This design was run with a modified .lib file in place of the original IHP SG13G2 PDK's. Gate delays, capacitances and power were changed (see the excerpt below), so these are not the results of the original IHP SG13G2. The PDK's .lef, .gds and wire RC files are unchanged.

File: config.mk
export PLATFORM = ihp-sg13g2
export DESIGN_NAME = adler32
export DESIGN_NICKNAME = d
export VERILOG_FILES = /design/src/rtl/adler32_pkg.sv /design/src/rtl/adler32_step.sv /design/src/rtl/adler32.sv
export SDC_FILE = /design/constraint.sdc
export NUM_CORES = 1
export LEC_CHECK = 0
export BUFFER_PORTS_ARGS = -buffer_cell sg13g2_buf_4
export CORE_MARGIN = 24
export CORE_UTILIZATION = 63
export DETAILED_ROUTE_END_ITERATION = 10
export GPL_ROUTABILITY_DRIVEN = 0
export HOLD_SLACK_MARGIN = 0.12
export LIB_FILES = /design/modified/sg13g2_stdcell_typ_1p20V_25C.lib
export PLACE_DENSITY = 0.86
export SLEW_MARGIN = 0
export SYNTH_ARGS = -nofsm -noshare
export SYNTH_HDL_FRONTEND = slang
export SYNTH_SLANG_ARGS = --single-unit
File: constraint.sdc
create_clock -name clk -period 21 [get_ports clk]
set_input_delay 4.2 -clock clk [delete_from_list [all_inputs] [get_ports clk]]
set_output_delay 4.2 -clock clk [all_outputs]
set_load 0.005 [all_outputs]
File: src/rtl/adler32_pkg.sv
// Shared constants and FSM encoding for the Adler-32 checksum block.
package adler32_pkg;

  localparam int unsigned DATA_WD   = 32;
  localparam int unsigned NUM_WD    = 2;
  localparam int unsigned ADLER_MOD = 65521;
  localparam int unsigned HALF_WD   = 16;
  // Wide enough for B + 4*A + weighted byte sum (< 6*65521)
  localparam int unsigned SUM_WD    = 19;

  typedef enum logic [0:0] {
    ST_IDLE = 1'b0,
    ST_ACC  = 1'b1
  } state_e;

endpackage

File: src/rtl/adler32_step.sv
// Combinational per-beat Adler-32 update of up to four MSB-first bytes.
module adler32_step
  import adler32_pkg::*;
(
  input  logic [HALF_WD-1:0] a_i,
  input  logic [HALF_WD-1:0] b_i,
  input  logic [DATA_WD-1:0] dat_i,
  input  logic [NUM_WD-1:0]  num_i,
  output logic [HALF_WD-1:0] a_o,
  output logic [HALF_WD-1:0] b_o
);

  localparam logic [SUM_WD-1:0] MOD_X1 = SUM_WD'(1 * ADLER_MOD);
  localparam logic [SUM_WD-1:0] MOD_X2 = SUM_WD'(2 * ADLER_MOD);
  localparam logic [SUM_WD-1:0] MOD_X3 = SUM_WD'(3 * ADLER_MOD);
  localparam logic [SUM_WD-1:0] MOD_X4 = SUM_WD'(4 * ADLER_MOD);
  localparam logic [SUM_WD-1:0] MOD_X5 = SUM_WD'(5 * ADLER_MOD);

  logic [2:0]        n_bytes;
  logic [9:0]        byte_sum;
  logic [11:0]       weight_sum;
  logic [SUM_WD-1:0] a_sum;
  logic [SUM_WD-1:0] b_sum;
  logic [SUM_WD-1:0] b_red;

  assign n_bytes = 3'(num_i) + 3'd1;

  // Plain and position-weighted sums over the valid bytes only
  always_comb begin
    byte_sum   = '0;
    weight_sum = '0;
    for (int i = 0; i < 4; i++) begin
      if (i <= int'(num_i)) begin
        byte_sum   = byte_sum + 10'(dat_i[DATA_WD-1-8*i -: 8]);
        weight_sum = weight_sum
                   + 12'(dat_i[DATA_WD-1-8*i -: 8]) * 12'(int'(n_bytes) - i);
      end
    end
  end

  // A: sum stays below 2*MOD, so one conditional subtract suffices
  always_comb begin
    a_sum = SUM_WD'(a_i) + SUM_WD'(byte_sum);
    if (a_sum >= MOD_X1) begin
      a_o = HALF_WD'(a_sum - MOD_X1);
    end else begin
      a_o = HALF_WD'(a_sum);
    end
  end

  // B: sum stays below 6*MOD, so pick the largest multiple not exceeding it
  always_comb begin
    b_sum = SUM_WD'(b_i) + SUM_WD'(n_bytes) * SUM_WD'(a_i) + SUM_WD'(weight_sum);
    if (b_sum >= MOD_X5) begin
      b_red = b_sum - MOD_X5;
    end else if (b_sum >= MOD_X4) begin
      b_red = b_sum - MOD_X4;
    end else if (b_sum >= MOD_X3) begin
      b_red = b_sum - MOD_X3;
    end else if (b_sum >= MOD_X2) begin
      b_red = b_sum - MOD_X2;
    end else if (b_sum >= MOD_X1) begin
      b_red = b_sum - MOD_X1;
    end else begin
      b_red = b_sum;
    end
    b_o = HALF_WD'(b_red);
  end

endmodule

File: src/rtl/adler32.sv
// Streaming Adler-32 checksum: frame FSM, running A/B registers and result outputs.
module adler32
  import adler32_pkg::*;
#(
  parameter int unsigned DATA_WD = 32,
  parameter int unsigned NUM_WD  = 2
) (
  input  logic               clk,
  input  logic               rst,
  input  logic               start_i,
  input  logic               val_i,
  input  logic [DATA_WD-1:0] dat_i,
  input  logic [NUM_WD-1:0]  num_i,
  input  logic               lst_i,
  output logic               done_o,
  output logic               val_o,
  output logic [DATA_WD-1:0] dat_o
);

  state_e               state_q, state_d;
  logic [HALF_WD-1:0]   a_q, a_d;
  logic [HALF_WD-1:0]   b_q, b_d;
  logic                 done_q, done_d;
  logic [DATA_WD-1:0]   dat_q, dat_d;

  logic [HALF_WD-1:0]   a_base;
  logic [HALF_WD-1:0]   b_base;
  logic [HALF_WD-1:0]   a_step;
  logic [HALF_WD-1:0]   b_step;
  logic                 accept;

  // A beat coinciding with start_i runs against the fresh initial values
  assign a_base = start_i ? HALF_WD'(1) : a_q;
  assign b_base = start_i ? HALF_WD'(0) : b_q;
  assign accept = val_i && (start_i || (state_q == ST_ACC));

  adler32_step u_step (
    .a_i   (a_base),
    .b_i   (b_base),
    .dat_i (dat_i),
    .num_i (num_i),
    .a_o   (a_step),
    .b_o   (b_step)
  );

  // Next-state, running sums and result capture
  always_comb begin
    state_d = state_q;
    a_d     = a_q;
    b_d     = b_q;
    done_d  = 1'b0;
    dat_d   = dat_q;

    if (start_i) begin
      state_d = ST_ACC;
      a_d     = HALF_WD'(1);
      b_d     = HALF_WD'(0);
      dat_d   = '0;
    end

    if (accept) begin
      a_d = a_step;
      b_d = b_step;
      if (lst_i) begin
        state_d = ST_IDLE;
        done_d  = 1'b1;
        dat_d   = DATA_WD'({b_step, a_step});
      end
    end
  end

  // State and output registers, synchronous reset dominates everything
  always_ff @(posedge clk) begin
    if (rst) begin
      state_q <= ST_IDLE;
      a_q     <= HALF_WD'(1);
      b_q     <= HALF_WD'(0);
      done_q  <= 1'b0;
      dat_q   <= '0;
    end else begin
      state_q <= state_d;
      a_q     <= a_d;
      b_q     <= b_d;
      done_q  <= done_d;
      dat_q   <= dat_d;
    end
  end

  assign done_o = done_q;
  assign val_o  = done_q;
  assign dat_o  = dat_q;

endmodule

File: ihp-sg13g2_excerpts/config.mk
# Excerpt of ihp-sg13g2/config.mk
# The design's config.mk overrides what is set with ?=.
export DONT_USE_CELLS += \
sg13g2_lgcp_1 \
sg13g2_sighold \
sg13g2_slgcp_1 \
sg13g2_dfrbp_2
export MIN_ROUTING_LAYER    ?= Metal2
export MAX_ROUTING_LAYER    ?= Metal5
File: ihp-sg13g2_excerpts/tech.lef
# Excerpt of ihp-sg13g2/lef/sg13g2_tech.lef
LAYER Metal2
  TYPE ROUTING ;
  DIRECTION VERTICAL ;
  PITCH 0.48 ;
  WIDTH 0.20 ;
END Metal2
LAYER Metal3
  TYPE ROUTING ;
  DIRECTION HORIZONTAL ;
  PITCH 0.42 ;
  WIDTH 0.20 ;
END Metal3
LAYER Metal4
  TYPE ROUTING ;
  DIRECTION VERTICAL ;
  PITCH 0.48 ;
  WIDTH 0.20 ;
END Metal4
LAYER Metal5
  TYPE ROUTING ;
  DIRECTION HORIZONTAL ;
  PITCH 0.42 ;
  WIDTH 0.20 ;
END Metal5
# Excerpt of ihp-sg13g2/lef/sg13g2_stdcell.lef
SITE CoreSite
  CLASS CORE ;
  SIZE 0.48 BY 3.78 ;
END CoreSite
File: ihp-sg13g2_excerpts/setRC.tcl
# Excerpt of ihp-sg13g2/setRC.tcl
# Resistance in kohm and capacitance in pF, per um of wire. Final timing uses extracted values instead.
set_layer_rc -layer Metal2 -resistance 2.53519E-03 -capacitance 1.69121E-04
set_layer_rc -layer Metal3 -resistance 1.54329E-03 -capacitance 1.82832E-04
set_layer_rc -layer Metal4 -resistance 6.31424E-04 -capacitance 1.66454E-04
set_layer_rc -layer Metal5 -resistance 6.84051E-04 -capacitance 8.57431E-05
set_wire_rc -signal -resistance 2.07259E-03 -capacitance 1.73072E-04
set_wire_rc -clock -resistance 2.48603E-03 -capacitance 1.44812E-04
File: ihp-sg13g2_excerpts/modified/cells.lib
/* modified .lib: these are not the original PDK's values */
/* An excerpt, not the whole library; the values are the modified ones that the flow read. Cells:
   for some kinds of gate, the type with the most total area after synthesis of the first run. Some
   cells of the worst setup path after synthesis of the first run are included. Delay tables are
   given for some arcs of that path, cut to the rows and columns near its slews and loads. Of an
   arc's conditions, only those that set its delay on the path are kept. The other tables are
   samples, cut to their first index points. Other cells, attributes and tables are omitted. */
/* /design/modified/sg13g2_stdcell_typ_1p20V_25C.lib (modified) */
library (sg13g2_stdcell_typ_1p20V_25C) {
  delay_model : table_lookup;
  capacitive_load_unit (1,pf);
  leakage_power_unit : "1pW";
  time_unit : "1ns";
  voltage_unit : "1V";
  nom_voltage : 1.2;
  power_lut_template (POWER_7x7ds1) {
    variable_1 : input_transition_time;
    variable_2 : total_output_net_capacitance;
  }
  lu_table_template (TIMING_DELAY_7x7ds1) {
    variable_1 : input_net_transition;
    variable_2 : total_output_net_capacitance;
  }
  power_lut_template (passive_POWER_7x1ds1) {
    variable_1 : input_transition_time;
  }
  cell (sg13g2_a21oi_1) {
    area : 9.072;
    cell_leakage_power : 54.949;
    pin (Y) {
      direction : "output";
      function : "!((A1*A2)+B1)";
    }
    pin (A1) {
      direction : "input";
      capacitance : 0.00313448;
    }
    pin (A2) {
      direction : "input";
      capacitance : 0.00317147;
    }
    pin (B1) {
      direction : "input";
      capacitance : 0.00299342;
    }
  }
  cell (sg13g2_a221oi_1) {
    area : 14.5152;
    pin (Y) {
      direction : "output";
      function : "!((A1*A2)+(B1*B2)+C1)";
      timing () {
        related_pin : "C1";
        timing_sense : negative_unate;
        timing_type : combinational;
        when : "(!A1 * !A2 * B1 * !B2)";
        cell_rise (TIMING_DELAY_7x7ds1) {
          index_1 ("0.0186, 0.0966");
          index_2 ("0.001, 0.0234");
          values ( \
            "0.0796944, 0.298529", \
            "0.116896, 0.340836" \
          );
        }
      }
    }
    pin (A1) {
      direction : "input";
      capacitance : 0.00308521;
    }
    pin (A2) {
      direction : "input";
      capacitance : 0.00312257;
    }
    pin (B1) {
      direction : "input";
      capacitance : 0.00304151;
    }
    pin (B2) {
      direction : "input";
      capacitance : 0.00314141;
    }
    pin (C1) {
      direction : "input";
      capacitance : 0.00297014;
    }
  }
  cell (sg13g2_and2_1) {
    area : 9.072;
    cell_leakage_power : 52.2918;
    pin (X) {
      direction : "output";
      function : "(A*B)";
      timing () {
        related_pin : "B";
        timing_sense : positive_unate;
        timing_type : combinational;
        cell_rise (TIMING_DELAY_7x7ds1) {
          index_1 ("0.0186, 0.0966");
          index_2 ("0.001, 0.0234, 0.039");
          values ( \
            "0.133225, 0.262649, 0.344598", \
            "0.19135, 0.322258, 0.404313" \
          );
        }
      }
    }
    pin (A) {
      direction : "input";
      capacitance : 0.00264426;
    }
    pin (B) {
      direction : "input";
      capacitance : 0.00263756;
    }
  }
  cell (sg13g2_buf_1) {
    area : 7.2576;
    cell_leakage_power : 81.6346;
    pin (X) {
      direction : "output";
      function : "A";
    }
    pin (A) {
      direction : "input";
      capacitance : 0.00228602;
    }
  }
  cell (sg13g2_buf_2) {
    area : 9.072;
    pin (X) {
      direction : "output";
      function : "A";
      timing () {
        related_pin : "A";
        timing_sense : positive_unate;
        timing_type : combinational;
        cell_rise (TIMING_DELAY_7x7ds1) {
          index_1 ("0.0186, 0.0966, 0.174");
          index_2 ("0.001, 0.0468");
          values ( \
            "0.058311, 0.13125", \
            "0.0972487, 0.171312", \
            "0.122442, 0.198046" \
          );
        }
      }
    }
    pin (A) {
      direction : "input";
      capacitance : 0.00264545;
    }
  }
  cell (sg13g2_dfrbpq_1) {
    area : 48.9888;
    cell_leakage_power : 357.361;
    pin (Q) {
      direction : "output";
      function : "IQ";
      timing () {
        related_pin : "CLK";
        timing_sense : non_unate;
        timing_type : rising_edge;
        cell_rise (TIMING_DELAY_7x7ds1) {
          index_1 ("0.0186, 0.0966, 0.174");
          index_2 ("0.001, 0.0234");
          values ( \
            "0.214147, 0.303532", \
            "0.26562, 0.355792", \
            "0.300786, 0.390793" \
          );
        }
      }
    }
    pin (CLK) {
      direction : "input";
      capacitance : 0.00373907;
      internal_power () {
        rise_power (passive_POWER_7x1ds1) {
          index_1 ("0.0186, 0.0966, 0.174");
          values ( \
            "0.00684902, 0.00660951, 0.00662588" \
          );
        }
      }
    }
    pin (D) {
      direction : "input";
      capacitance : 0.00191649;
    }
    pin (RESET_B) {
      direction : "input";
      capacitance : 0.00686699;
    }
    ff (IQ,IQN) {
      clear : "RESET_B'";
      clocked_on : "CLK";
      next_state : "D";
    }
  }
  cell (sg13g2_inv_1) {
    area : 5.4432;
    cell_leakage_power : 32.7617;
    pin (Y) {
      direction : "output";
      function : "!(A)";
      timing () {
        related_pin : "A";
        timing_sense : negative_unate;
        timing_type : combinational;
        cell_rise (TIMING_DELAY_7x7ds1) {
          index_1 ("0.0186, 0.0966, 0.174");
          index_2 ("0.001, 0.0234");
          values ( \
            "0.0294075, 0.121403", \
            "0.0569618, 0.182152", \
            "0.0707268, 0.230273" \
          );
        }
      }
    }
    pin (A) {
      direction : "input";
      capacitance : 0.00358431;
    }
  }
  cell (sg13g2_mux2_1) {
    area : 18.144;
    cell_leakage_power : 96.0722;
    pin (X) {
      direction : "output";
      function : "(!S*A0)+(S*A1)";
    }
    pin (A0) {
      direction : "input";
      capacitance : 0.00358691;
    }
    pin (A1) {
      direction : "input";
      capacitance : 0.00372115;
    }
    pin (S) {
      direction : "input";
      capacitance : 0.0065149;
    }
  }
  cell (sg13g2_mux2_2) {
    area : 19.9584;
    pin (X) {
      direction : "output";
      function : "(!S*A0)+(S*A1)";
      timing () {
        related_pin : "S";
        timing_sense : negative_unate;
        timing_type : combinational;
        when : "(A0 * !A1)";
        cell_fall (TIMING_DELAY_7x7ds1) {
          index_1 ("0.0186, 0.0966");
          index_2 ("0.001, 0.0468, 0.078");
          values ( \
            "0.294326, 0.438939, 0.508926", \
            "0.355703, 0.50078, 0.570406" \
          );
        }
      }
    }
    pin (A0) {
      direction : "input";
      capacitance : 0.00357598;
    }
    pin (A1) {
      direction : "input";
      capacitance : 0.0037091;
    }
    pin (S) {
      direction : "input";
      capacitance : 0.00650441;
    }
  }
  cell (sg13g2_nand2_1) {
    area : 7.2576;
    cell_leakage_power : 38.9979;
    pin (Y) {
      direction : "output";
      function : "!(A*B)";
      internal_power () {
        related_pin : "B";
        rise_power (POWER_7x7ds1) {
          index_1 ("0.0186, 0.0966, 0.174");
          index_2 ("0.001, 0.0234, 0.039");
          values ( \
            "0.00126598, 0.00136173, 0.00134571", \
            "0.00116697, 0.00127338, 0.00127676", \
            "0.00124248, 0.00123336, 0.00125745" \
          );
        }
      }
    }
    pin (A) {
      direction : "input";
      capacitance : 0.00291479;
    }
    pin (B) {
      direction : "input";
      capacitance : 0.0030079;
    }
  }
  cell (sg13g2_nand3b_1) {
    area : 12.7008;
    pin (Y) {
      direction : "output";
      function : "!(!A_N*B*C)";
      timing () {
        related_pin : "C";
        timing_sense : negative_unate;
        timing_type : combinational;
        cell_fall (TIMING_DELAY_7x7ds1) {
          index_1 ("0.0186, 0.0966");
          index_2 ("0.001, 0.0234");
          values ( \
            "0.0680652, 0.221831", \
            "0.0963005, 0.256455" \
          );
        }
      }
    }
    pin (A_N) {
      direction : "input";
      capacitance : 0.00224479;
    }
    pin (B) {
      direction : "input";
      capacitance : 0.00300282;
    }
    pin (C) {
      direction : "input";
      capacitance : 0.00301974;
    }
  }
  cell (sg13g2_nor2_1) {
    area : 7.2576;
    cell_leakage_power : 40.6325;
    pin (Y) {
      direction : "output";
      function : "!(A+B)";
    }
    pin (A) {
      direction : "input";
      capacitance : 0.00383126;
    }
    pin (B) {
      direction : "input";
      capacitance : 0.00367802;
    }
  }
  cell (sg13g2_nor3_2) {
    area : 16.3296;
    pin (Y) {
      direction : "output";
      function : "!(A+B+C)";
      timing () {
        related_pin : "B";
        timing_sense : negative_unate;
        timing_type : combinational;
        cell_rise (TIMING_DELAY_7x7ds1) {
          index_1 ("0.0186, 0.0966");
          index_2 ("0.001, 0.0468");
          values ( \
            "0.0983402, 0.40948", \
            "0.13565, 0.453702" \
          );
        }
      }
    }
    pin (A) {
      direction : "input";
      capacitance : 0.00725721;
    }
    pin (B) {
      direction : "input";
      capacitance : 0.00724727;
    }
    pin (C) {
      direction : "input";
      capacitance : 0.00702053;
    }
  }
  cell (sg13g2_o21ai_1) {
    area : 9.072;
    cell_leakage_power : 68.3856;
    pin (Y) {
      direction : "output";
      function : "!((A1+A2)*B1)";
      timing () {
        related_pin : "A1";
        timing_sense : negative_unate;
        timing_type : combinational;
        cell_rise (TIMING_DELAY_7x7ds1) {
          index_1 ("0.0186, 0.0966");
          index_2 ("0.001, 0.0234, 0.039");
          values ( \
            "0.0815466, 0.272825, 0.4038", \
            "0.116325, 0.312359, 0.44368" \
          );
        }
      }
    }
    pin (A1) {
      direction : "input";
      capacitance : 0.00411329;
    }
    pin (A2) {
      direction : "input";
      capacitance : 0.00407553;
    }
    pin (B1) {
      direction : "input";
      capacitance : 0.00391575;
    }
  }
  cell (sg13g2_or2_1) {
    area : 9.072;
    cell_leakage_power : 45.958;
    pin (X) {
      direction : "output";
      function : "(A+B)";
    }
    pin (A) {
      direction : "input";
      capacitance : 0.00241938;
    }
    pin (B) {
      direction : "input";
      capacitance : 0.00225118;
    }
  }
  cell (sg13g2_or4_1) {
    area : 14.5152;
    pin (X) {
      direction : "output";
      function : "(A+B+C+D)";
      timing () {
        related_pin : "A";
        timing_sense : positive_unate;
        timing_type : combinational;
        cell_rise (TIMING_DELAY_7x7ds1) {
          index_1 ("0.0186, 0.0966");
          index_2 ("0.001, 0.0234");
          values ( \
            "0.093219, 0.189324", \
            "0.152669, 0.248563" \
          );
        }
      }
    }
    pin (A) {
      direction : "input";
      capacitance : 0.00253609;
    }
    pin (B) {
      direction : "input";
      capacitance : 0.00244721;
    }
    pin (C) {
      direction : "input";
      capacitance : 0.0024151;
    }
    pin (D) {
      direction : "input";
      capacitance : 0.00233464;
    }
  }
  cell (sg13g2_tiehi) {
    area : 7.2576;
    cell_leakage_power : 31.9364;
    pin (L_HI) {
      direction : "output";
      function : "1";
    }
  }
  cell (sg13g2_xnor2_1) {
    area : 14.5152;
    cell_leakage_power : 165.552;
    pin (Y) {
      direction : "output";
      function : "!(A^B)";
      timing () {
        related_pin : "A";
        timing_sense : positive_unate;
        timing_type : combinational;
        when : "B";
        cell_rise (TIMING_DELAY_7x7ds1) {
          index_1 ("0.0966, 0.174, 0.3294, 0.6408");
          index_2 ("0.001, 0.0234");
          values ( \
            "0.16106, 0.267953", \
            "0.193913, 0.302527", \
            "0.241395, 0.353442", \
            "0.307005, 0.429999" \
          );
        }
      }
      timing () {
        related_pin : "A";
        timing_sense : non_unate;
        timing_type : combinational;
        cell_rise (TIMING_DELAY_7x7ds1) {
          index_1 ("0.174, 0.3294, 0.6408");
          index_2 ("0.001, 0.0234");
          values ( \
            "0.153523, 0.381869", \
            "0.188914, 0.458044", \
            "0.233545, 0.580464" \
          );
        }
      }
      internal_power () {
        related_pin : "B";
        rise_power (POWER_7x7ds1) {
          index_1 ("0.0186, 0.0966, 0.174");
          index_2 ("0.001, 0.0234, 0.039");
          values ( \
            "0.00668191, 0.00665414, 0.00650255", \
            "0.00639867, 0.0065311, 0.00649892", \
            "0.00640336, 0.00654281, 0.00649662" \
          );
        }
      }
    }
    pin (A) {
      direction : "input";
      capacitance : 0.00545314;
    }
    pin (B) {
      direction : "input";
      capacitance : 0.00493566;
    }
  }
}
(results with the modified .lib)
# Cells and area after synthesis of the first run, for the excerpt's cell types
# synth_cell_usage
cell_type	n	area_um2
xnor2_1	228	3309.5
dfrbpq_1	66	3233.3
nand2_1	327	2373.2
o21ai_1	257	2331.5
a21oi_1	211	1914.2
buf_1	251	1821.7
nor2_1	246	1785.4
a221oi_1	66	958.0
mux2_1	47	852.8
and2_1	77	698.5
buf_2	69	626.0
inv_1	85	462.7
nand3b_1	33	419.1
or2_1	46	417.3
or4_1	18	261.3
nor3_2	11	179.6
mux2_2	4	79.8
tiehi	1	7.3
other types (23)	800	9123.4
all cells	2843	30854.5

# Cell delays on the worst setup path before layout of the first run
# OpenSTA, ideal clock, no wires.
# synth_launch
kind	input to register
input_arrival_ns	4.2000
# synth_path_arcs
cell_type	arc	edges	input_transition_ns	load_pF	cell_delay_ns	t_out_ns
buf_4	A -> X	rise -> rise	0.0000	0.0200	0.0795	4.2795
and2_1	B -> X	rise -> rise	0.0380	0.0039	0.1645	4.4439
buf_4	A -> X	rise -> rise	0.0570	0.0162	0.1080	4.5520
mux2_1	S -> X	rise -> fall	0.0364	0.0067	0.3002	4.8522
a221oi_1	C1 -> Y	fall -> rise	0.0853	0.0027	0.1284	4.9805
buf_2	A -> X	rise -> rise	0.1438	0.0154	0.1361	5.1166
buf_8	A -> X	rise -> rise	0.0494	0.0384	0.0889	5.2055
mux2_2	S -> X	rise -> fall	0.0350	0.0113	0.3398	5.5454
and4_1	C -> X	fall -> fall	0.0906	0.0036	0.2173	5.7627
buf_4	A -> X	fall -> fall	0.0510	0.0222	0.0965	5.8592
nor2_2	B -> Y	fall -> rise	0.0341	0.0284	0.1834	6.0426
xnor2_1	A -> Y	rise -> rise	0.2167	0.0100	0.2597	6.3023
(+26 left out)	-	-	-	-	-	-
or4_1	B -> X	fall -> fall	0.2461	0.0036	0.3480	11.3848
buf_4	A -> X	fall -> fall	0.0637	0.0294	0.1080	11.4928
nor3_2	B -> Y	fall -> rise	0.0398	0.0062	0.1439	11.6368
a21o_1	A2 -> X	rise -> rise	0.1212	0.0039	0.1766	11.8134
buf_4	A -> X	rise -> rise	0.0452	0.0333	0.1161	11.9295
or4_1	A -> X	rise -> rise	0.0527	0.0027	0.1264	12.0559
buf_2	A -> X	rise -> rise	0.0436	0.0124	0.0891	12.1450
nand3b_1	C -> Y	rise -> fall	0.0396	0.0036	0.0936	12.2386
buf_4	A -> X	fall -> fall	0.0716	0.0152	0.1017	12.3403
nor4_2	D -> Y	fall -> rise	0.0296	0.0055	0.1412	12.4815
xnor2_1	A -> Y	rise -> rise	0.2016	0.0059	0.2264	12.7079
a21o_1	A2 -> X	rise -> rise	0.1501	0.0019	0.1802	12.8881
# synth_capture
t_arrival_ns	12.8881
t_required_ns	20.8348
slack_ns	7.9466

(results with the modified .lib)
==> metrics.yaml, run 1 <==
outcome: "complete, but fails checks"
violations: "max-fanout violations"
drv_fanout: 1
min_period_ns: 16.45
pre_cts_slack_ns: 4.70
clock-skew-final_ns: 0.0103
min_from: "dat_o[27]"
rsz0062_at_grt: "no"
cts_made_buffers: 17
yosysUniqueCellTypes: 41
syn_avg_cell_area_um2: 10.9
crit_path_end_kind: "flop"
die_x_um: 269
nWellTaps: 0
final_antenna_net_count: 0
num_vias: 20400
min_path_type: "reg -> reg"
metal2Wirelength_um: 33800
cts_resized: 0
port_buffers: 72
synth-xor-area-share: 0.141
vdd_drop_max_mv: 0.769
whs_endpoint: "dat_o[27]"
antenna_found_initial: 0
wl_metal4_um: 8320
holdPathStages: 2
critPathMaxStageDelay_ns: 0.89
setup_tns_ns: 0
finalHoldWorstSlack_ns: 0.394
worst-setup-path-type: "in -> reg"
h-tree-depth: 4
metal3_length_um: 34000
drt_pass1_iterations: 5
reg2reg_to: "b_q[10]"
grt_pass1_wl_um: 120000
syn_area_um2: 30900
crit_top_cell: "a221oi_1"
p_leak_uw: 0.663
layout_commonest_cell: "nand2_1"
cts_root_buffer: "buf_8"
synth_compound_area_frac: 0.240
cts_tree: "done"
postCtsHoldBufs: 0
min_period_over_period: 0.783
area_growth_pct: 2.04
worstMarginPinSlew_ns: 0.970
cts.clk_slew.worst_paths_ns: 0.03
avgRoutedWirePerCell_um: 27.1
powerDensity_nw_per_um2: 32.0
synthMuxAreaShare: 0.0315
cts_buffer_depth: 2
std_cell_rows: 57
max_slew_margin: 0.613
synth_warnings: 1
worstRegToRegCells: 32
synth_top_area_cell: "xnor2_1"
critical-path-slowest-cell: "nor3_1"
start_util: 0.647
drc: 0
ys_ff_latch: 66
clock_latency_ns: 0.32
clock.fmax_mhz: 60.8
final_hold_viol_count: 0
fillerInstances: 2532
io_pins: 73
die-area_um2: 72500
postCtsSetupBuffers: 0
worstPathMaxFanout: 8
required_ns: 21.15
final-setup-viol-count: 0
fp.dieH_um: 269
grt_pass1_vias: 18600
yosysSeqAreaShare: 0.105
synth_top_area_frac: 0.107
grtUsageTotal: 0.135
rr_startpoint: "a_q[1]"
drive_gt1_frac: 0.0538
final_cell_mix: "nand2_1, o21ai_1, nor2_1"
fin_nets: 2852
maxSlewViolCount: 0
vias_per_cell: 7.23
synthSimpleGateAreaFrac: 0.367
crit_path_start_kind: "primary input"
overflow: 0
synth_comb_area_leader: "simple AND/OR/NAND/NOR gates"
synth_area_leaders: "xnor2_1, dfrbpq_1, nand2_1, o21ai_1, a21oi_1"
max-cap-violations: 0
syn_inst: 2843
grt_max_degree: 17
diodes: 0
coreArea_um2: 47700
wirelength_um: 76600
drt_iter0_drc: 1990
dp_hpwl_um: 62400
rrSetupSlack_ns: 11.58
crit_arrival_ns: 16.59
worst_slack_ns: 4.55
clock_sinks: 66
-- cells in the mapped netlist, drive strengths merged --
cell type  number
inv            86
buf           359
mux2           51
nor2          254
nand2b         43
a22oi          80
nor3           88
or2            46
a221oi         66
nand2         329
nor4           47
xor2           71
and3           33
nand3         148
or3            28
a21oi         219
o21ai         257
mux4            1
tiehi           1
nor2b          53
nand4          46
a21o           96
and4           18
xnor2         228
dfrbpq         66
or4            18
and2           78
nand3b         33
-- worst max path at each step --
stage | startpoint | endpoint | slack [ns] | cells after the start
floorplan | dat_i[27] | dat_o[31] | 7.95 | 50
global route | num_i[1] | b_q[10] | 3.80 | 35
finish | num_i[1] | b_q[10] | 4.55 | 35
global placement | num_i[1] | b_q[10] | 5.38 | 34
CTS | num_i[1] | b_q[10] | 4.99 | 37
detailed placement | num_i[1] | dat_o[20] | 4.70 | 37
-- kinds of logic after synthesis --
kind of cell / count (synthesis)
flops: 66
mux: 52
buf+inv: 445
simple gates: 1262
compound gates: 718
xor+xnor: 299
other cells: 1
-- report_power, final --
group          internal, uW  switching (uW)
logic                   216             490
registers               116            6.69
clock network           123            57.1
-- final cells by class --
cell class                 count  area (um2)  area share
inverter                      86         470      0.0149
multi-input combinational   2331       24100       0.764
timing repair buffer         245        2300      0.0731
tie                           66         479      0.0152
sequential                    66        3230       0.103
clock buffer                  31         953      0.0303
-- through the flow --
stage,cell area (um2),cells,util,power [uW]
floorplan,31300,2908,-,686
global placement,30500,2794,0.640,772
detailed placement,30500,2794,0.640,800
CTS,31500,2825,0.660,988
global route,31500,2825,0.660,1070
finish,31500,2825,0.660,1010
-- worst max-delay path: cells and delay by family --
kind,cells,cell delay [ns]
XOR/XNOR,4,2.07
buffers and inverters,3,0.58
multiplexers,1,0.49
AND/OR/NAND/NOR,16,5.44
AO/OA/AOI/OAI,11,3.80
-- state kept, by name, summed over array words and instances, names as in the netlist --
signal and cells:
dat_o 32, a_q 16, b_q 16, done_o 1, state_q 1
-- metal layers --
| metal | vias up | share of wire | track usage |
|---|---|---|---|
| Metal5 | - | 0.0066 | 0.000901 |
| Metal4 | 69 | 0.11 | 0.0126 |
| Metal3 | 1516 | 0.44 | 0.215 |
| Metal2 | 9169 | 0.44 | 0.322 |
| Metal1 | 9660 | - | - |
Note: power is estimated with default switching activity, not from simulation.
==> run 2, diff against run 1 <==
--- a/config.mk
+++ b/config.mk
@@ -5,9 +5,10 @@
 export SDC_FILE = /design/constraint.sdc
 export NUM_CORES = 1
 export LEC_CHECK = 0
+export ABC_AREA = 1
 export BUFFER_PORTS_ARGS = -buffer_cell sg13g2_buf_4
 export CORE_MARGIN = 24
-export CORE_UTILIZATION = 63
+export CORE_UTILIZATION = 59
 export DETAILED_ROUTE_END_ITERATION = 10
 export GPL_ROUTABILITY_DRIVEN = 0
 export HOLD_SLACK_MARGIN = 0.12
==> constraint.sdc (replaced) <==
create_clock -name clk -period 14.65 [get_ports clk]
set_input_delay 2.93 -clock clk [delete_from_list [all_inputs] [get_ports clk]]
set_output_delay 2.93 -clock clk [all_outputs]
set_load 0.005 [all_outputs]
(results with the modified .lib)
==> run 2 against run 1 <==
  * The run still ends with max-fanout violations unresolved
  * Largest cell class unchanged
  * Routed wire length fell by 33%
  * Core utilization is 0.40 points lower
  * Global-route usage is 2.4 points lower
  * Critical endpoint is now dat_o[24]
==> metrics.yaml, run 2 <==
final_antenna_net_count: 0  # unchanged
critPathMaxStageDelay_ns: 0.32  # -0.57 ns
synth_warnings: 1  # unchanged
clock_sinks: 66  # unchanged
cts_buffer_depth: 2  # unchanged
port_buffers: 72  # unchanged
metal3_length_um: 22100  # -35%
yosysUniqueCellTypes: 31  # -24%
diodes: 0  # unchanged
clock_latency_ns: 0.31  # about the same
largest_reg_flops: 32  # unchanged
cts_tree: "done"
vias_per_cell: 6.08  # -16%
outcome: "complete, but fails checks"
grt_max_degree: 17  # unchanged
ys.flop_type: "dfrbpq_1"
avgRoutedWirePerCell_um: 20.4  # -25%
drc: 0  # unchanged
nWellTaps: 0  # unchanged
postCtsHoldBufs: 0  # unchanged
die-area_um2: 60100  # -17%
grtUsageTotal: 0.110  # -0.0245
syn_area_um2: 22900  # -26%
cts_made_buffers: 17  # unchanged
final-setup-viol-count: 0  # unchanged
drive_gt1_frac: 0.0848  # +0.0310
grt_pass1_vias: 14200  # -24%
final_hold_viol_count: 0  # unchanged
antenna_found_initial: 0  # unchanged
overflow: 0  # unchanged
std_cell_rows: 51  # -11%
yosysSeqAreaShare: 0.141  # +0.0362
h-tree-depth: 4  # unchanged
dp_hpwl_um: 42900  # -31%
worstPathMaxFanout: 8  # unchanged
critical-path-slowest-cell: "xor2_1"
maxSlewViolCount: 0  # unchanged
coreArea_um2: 37900  # -20%
p_leak_uw: 0.530  # -20%
clock.fmax_mhz: 86.1
syn_avg_cell_area_um2: 9.66  # -11%
syn_inst: 2374  # -16%
layout_commonest_cell: "nand2_1"
setup_tns_ns: 0  # unchanged
wirelength_um: 51000  # -33%
min_period_over_period: 0.793
cts_root_buffer: "buf_8"
synth_common_cells: "nand2_1, nand3_1, inv_1"
powerDensity_nw_per_um2: 41.5  # +30%
seqCellArea_um2: 3230  # unchanged
worst_slack_ns: 3.04  # -1.52 ns
fin_nets: 2526  # -11%
rsz0062_at_grt: "no"
fp.dieH_um: 245  # -9.0%
num_vias: 15200  # -26%
fillerInstances: 2092  # -17%
io_pins: 73  # unchanged
pre_cts_slack_ns: 2.95  # -1.76 ns
crit_path_start_kind: "primary input"
synth_area_leaders: "nand2_1, nand3_1, dfrbpq_1, inv_1, xnor2_1"
die_x_um: 245  # -9.0%
grt_pass1_wl_um: 84000  # -30%
min_period_ns: 11.61
crit_top_cell: "nand2_1"
violations: "max-fanout violations"
crit_arrival_ns: 11.74  # -4.85 ns
clock-skew-final_ns: 0.0132  # +0.00292 ns
min_path_type: "reg -> reg"
cts_resized: 0  # unchanged
area_growth_pct: 8.57
multiInputGateArea_um2: 16900  # -30%
drt_pass1_iterations: 5  # unchanged
vdd_drop_max_mv: 1.59  # +110%
worstMarginPinSlew_ns: 0.545  # -0.425 ns
final_cell_mix: "nand2_1, nand3_1, inv_1"
crit_path_end_kind: "flop"
required_ns: 14.78  # -6.37 ns
postCtsSetupBuffers: 0  # unchanged
drt_iter0_drc: 1198  # -40%
max_slew_margin: 0.782  # +0.169
wl_metal4_um: 3890  # -53%
start_util: 0.605  # -0.0426
cts.clk_slew.worst_paths_ns: 0.03  # about the same
synth_top_area_frac: 0.232  # +0.124
yosysMostFrequentCell: "nand2_1"
metal2Wirelength_um: 25000  # -26%
synth_top_area_cell: "nand2_1"
drv_fanout: 1  # unchanged
worst-setup-path-type: "in -> reg"
max-cap-violations: 0  # unchanged
ys_ff_latch: 66  # unchanged
[run 2: cell count changes in the layout (fill, tap and decap cells not counted), moves of 72 or more]
cell / change
nor3_1: -72
nand2_1: +405
buf_1: -101
nor2_1: -193
a21oi_1: -106
o21ai_1: -150
nand3_1: +213
xnor2_1: -126
inv_1: +221
[run 2: cell families (layout without fill, tap and decap cells)]
logic type,Yosys count,count (layout),synth area share
buffers and inverters,437,497,0.123
xor gates and xnor gates,149,149,0.0943
AOI/OAI and AO/OA,272,272,0.116
other,1,66,0.000316
DFF,66,66,0.141
and+or+nand+nor,1449,1449,0.526
[run 2: final cells by class]
cell class                 instances  area share
sequential                        66       0.130
tie                               66      0.0192
inverter                         322      0.0720
clock buffer                      31      0.0382
timing repair buffer             144      0.0629
multi-input combinational       1870       0.678
[run 2: power breakdown]
group	switching [uW]	internal [uW]
logic	438	175
registers	3.48	162
clock network	80.4	176
[run 2: metal layers]
metal   part of all wire  track usage  up-vias
Metal4             0.076      0.00276       15
Metal2              0.49        0.274     6676
Metal3              0.43        0.174      743
Metal1                 -            -     7749
Metal5            0.0012            0        -
[run 2: final timing paths]
check,from,endpoint,slack [ns],cells past startpoint
setup / recovery,num_i[1],dat_o[24],3.04,69
hold / removal,dat_o[29],dat_o[29],0.43,2
setup reg to reg,a_q[0],dat_o[24],7.84,48
hold reg to reg,dat_o[29],dat_o[29],0.43,2
[run 2: per-stage QoR]
step	util	power, uW	std cells	area (um2)	hold WS (ns)
finish	0.656	1030	2499	24900	0.428
global route	0.656	1130	2499	24900	0.453
CTS	0.656	1030	2499	24900	0.430
detailed placement	0.631	761	2468	24000	0.416
global placement	0.631	729	2468	24000	0.408
floorplan	-	633	2439	23400	0.405
[run 2: worst max-delay path: cells and delay by family]
kind / cells / cell delay, ns
simple gates: 43 / 4.70
compound gates: 7 / 1.01
buf+inv: 12 / 1.21
xor+xnor: 7 / 1.87
==> run 3, diff against run 2 <==
--- a/config.mk
+++ b/config.mk
@@ -8,12 +8,12 @@
 export ABC_AREA = 1
 export BUFFER_PORTS_ARGS = -buffer_cell sg13g2_buf_4
 export CORE_MARGIN = 24
-export CORE_UTILIZATION = 59
+export CORE_UTILIZATION = 63
 export DETAILED_ROUTE_END_ITERATION = 10
 export GPL_ROUTABILITY_DRIVEN = 0
 export HOLD_SLACK_MARGIN = 0.12
 export LIB_FILES = /design/modified/sg13g2_stdcell_typ_1p20V_25C.lib
-export PLACE_DENSITY = 0.86
+export PLACE_DENSITY = 0.87
 export SLEW_MARGIN = 0
 export SYNTH_ARGS = -nofsm -noshare
 export SYNTH_HDL_FRONTEND = slang
==> constraint.sdc (replaced) <==
create_clock -name clk -period 10.9 [get_ports clk]
set_input_delay 2.18 -clock clk [delete_from_list [all_inputs] [get_ports clk]]
set_output_delay 2.18 -clock clk [all_outputs]
set_load 0.005 [all_outputs]
(results with the modified .lib)
==> run 3 against run 2 <==
  * The run still ends with max-fanout violations unresolved
  * Cell count grew 3.3%
  * Critical path depth grew 6
  * Worst setup slack lost 2.6 ns
  * Via count grew 3.9%
  * Non-clock buffer count grew 82
  * Clock skew shrank 0.0042 ns
  * Die area shrank 5.1%
==> metrics.yaml, run 3 (same netlist as run 2, synthesis figures left out) <==
worst-setup-path-type: "in -> reg"
min_period_ns: 10.46
min_path_type: "reg -> reg"
switching_power_uw: 722  # +38%
drt_iter0_drc: 1245  # +3.9%
critical-path-slowest-cell: "o21ai_1"
crit_path_end_kind: "flop"
area_growth_pct: 11.8
antenna_found_initial: 0  # unchanged
worstPathMaxFanout: 8  # unchanged
powerDensity_nw_per_um2: 55.8  # +34%
outcome: "complete, but fails checks"
diodes: 0  # unchanged
cts_tree: "done"
final_cell_mix: "nand2_1, nand3_1, inv_1"
die_x_um: 239  # -2.6%
seqCellArea_um2: 3230  # unchanged
p_comb_frac: 0.602  # +0.010
cts_made_buffers: 17  # unchanged
fillerInstances: 1735  # -17%
largest_reg_flops: 32  # unchanged
crit_path_start_kind: "primary input"
metal3_length_um: 23300  # +5.4%
wirelength_um: 53300  # +4.5%
maxSlewViolCount: 0  # unchanged
clock-skew-final_ns: 0.00903  # -0.00418 ns
final_hold_viol_count: 0  # unchanged
crit_top_cell: "buf_1"
final-setup-viol-count: 0  # unchanged
metal2Wirelength_um: 25000  # +0.31%
crit_arrival_ns: 10.58  # -1.16 ns
grt_pass1_vias: 14200  # -0.53%
grt_max_degree: 17  # unchanged
std_cell_rows: 49  # -3.9%
power_uw: 1430  # +38%
min_period_over_period: 0.960
fin_nets: 2608  # +3.2%
drc: 0  # unchanged
port_buffers: 72  # unchanged
num_vias: 15800  # +3.9%
io_pins: 73  # unchanged
clock.fmax_mhz: 95.6
cts_buffer_depth: 2  # unchanged
coreArea_um2: 35300  # -7.0%
worstMarginPinSlew_ns: 0.536  # -0.00957 ns
grtUsageTotal: 0.117  # +0.00741
clock_sinks: 66  # unchanged
avgRoutedWirePerCell_um: 20.6  # +1.2%
wl_metal4_um: 4850  # +25%
max-cap-violations: 0  # unchanged
cellInternalPower_uw: 709  # +38%
postCtsHoldBufs: 0  # unchanged
p_leak_uw: 0.431  # -19%
final_cell_area_um2: 25600  # +3.0%
dp_cells: 2473  # +0.20%
vdd_drop_max_mv: 2.61  # +64%
drive_gt1_frac: 0.0961  # +0.0113
switching_share: 0.504  # about the same
cts.clk_slew.worst_paths_ns: 0.03  # about the same
dpl-instance-area_um2: 24000  # +0.15%
worst_slack_ns: 0.438  # -2.60 ns
nWellTaps: 0  # unchanged
critPathMaxStageDelay_ns: 0.28  # -0.04 ns
clock_latency_ns: 0.31  # about the same
fp.dieH_um: 239  # -2.6%
drt_pass1_iterations: 5  # unchanged
violations: "max-fanout violations"
overflow: 0  # unchanged
h-tree-depth: 4  # unchanged
vias_per_cell: 6.11  # +0.62%
p_clk_frac: 0.242  # -0.006
power_frac_seq: 0.156  # -0.004
final_antenna_net_count: 0  # unchanged
layout_commonest_cell: "nand2_1"
layout.cells.non_filler: 2581  # +3.3%
cts_root_buffer: "buf_8"
multiInputGateArea_um2: 17000  # +0.47%
start_util: 0.650  # +0.0453
required_ns: 11.02  # -3.76 ns
pre_cts_slack_ns: 0.0525  # -2.89 ns
dp_hpwl_um: 43200  # +0.67%
max_slew_margin: 0.786  # +0.00382
drv_fanout: 1  # unchanged
die-area_um2: 57000  # -5.1%
fin_util: 0.727  # +0.0701
grt_pass1_wl_um: 84000  # about the same
[run 3: area by class of cell]
type / count / area share
clock buffers: 31 / 0.0371
inverters: 322 / 0.0700
multi-input cells: 1870 / 0.661
flip-flops and latches: 66 / 0.126
tie cells: 66 / 0.0187
repair buffers: 226 / 0.0867
[run 3: stage by stage]
step | setup TNS (ns) | hold slack (ns)
6_report | 0 | 0.426
3_3_place_gp | 0 | 0.408
4_1_cts | 0 | 0.426
5_1_grt | -5.41 | 0.459
3_5_place_dp | 0 | 0.413
2_1_floorplan | 0 | 0.405
[run 3: critical path: cells and delay by family]
| kind | cells | cell delay, ns |
|---|---|---|
| simple gates | 36 | 4.11 |
| compound gates | 9 | 1.36 |
| buf+inv | 27 | 2.21 |
| xor+xnor | 3 | 0.72 |
[run 3: timing repair]
| item | in CTS | in global routing |
|---|---|---|
| setup buffers | 0 | 77 |
| setup endpoints to repair | 0 | 32 |
| resized for setup | 0 | 27 |
[run 3: power groups by stage]
| stage | registers, uW | clock network, uW | logic (uW) |
|---|---|---|---|
| after global routing | 224 | 360 | 965 |
| after CTS | 223 | 349 | 807 |
| final | 223 | 347 | 862 |
| after detailed placement | 225 | 0 | 798 |
| after global placement | 224 | 0 | 756 |
| after floorplan | 223 | 0 | 627 |
[run 3: final timing paths]
check	from	endpoint	slack [ns]	depth (start not counted)
worst max-delay path	num_i[0]	b_q[11]	0.44	75
worst min-delay path	dat_o[22]	dat_o[22]	0.43	2
worst max register to register	a_q[0]	b_q[11]	4.25	45
worst min register to register	dat_o[22]	dat_o[22]	0.43	2
[run 3: metal layers]
layer,vias up,GRT usage,part of all wire
Metal5,-,0,0.0023
Metal1,7907,-,-
Metal4,15,0.00655,0.091
Metal3,928,0.188,0.44
Metal2,6929,0.286,0.47
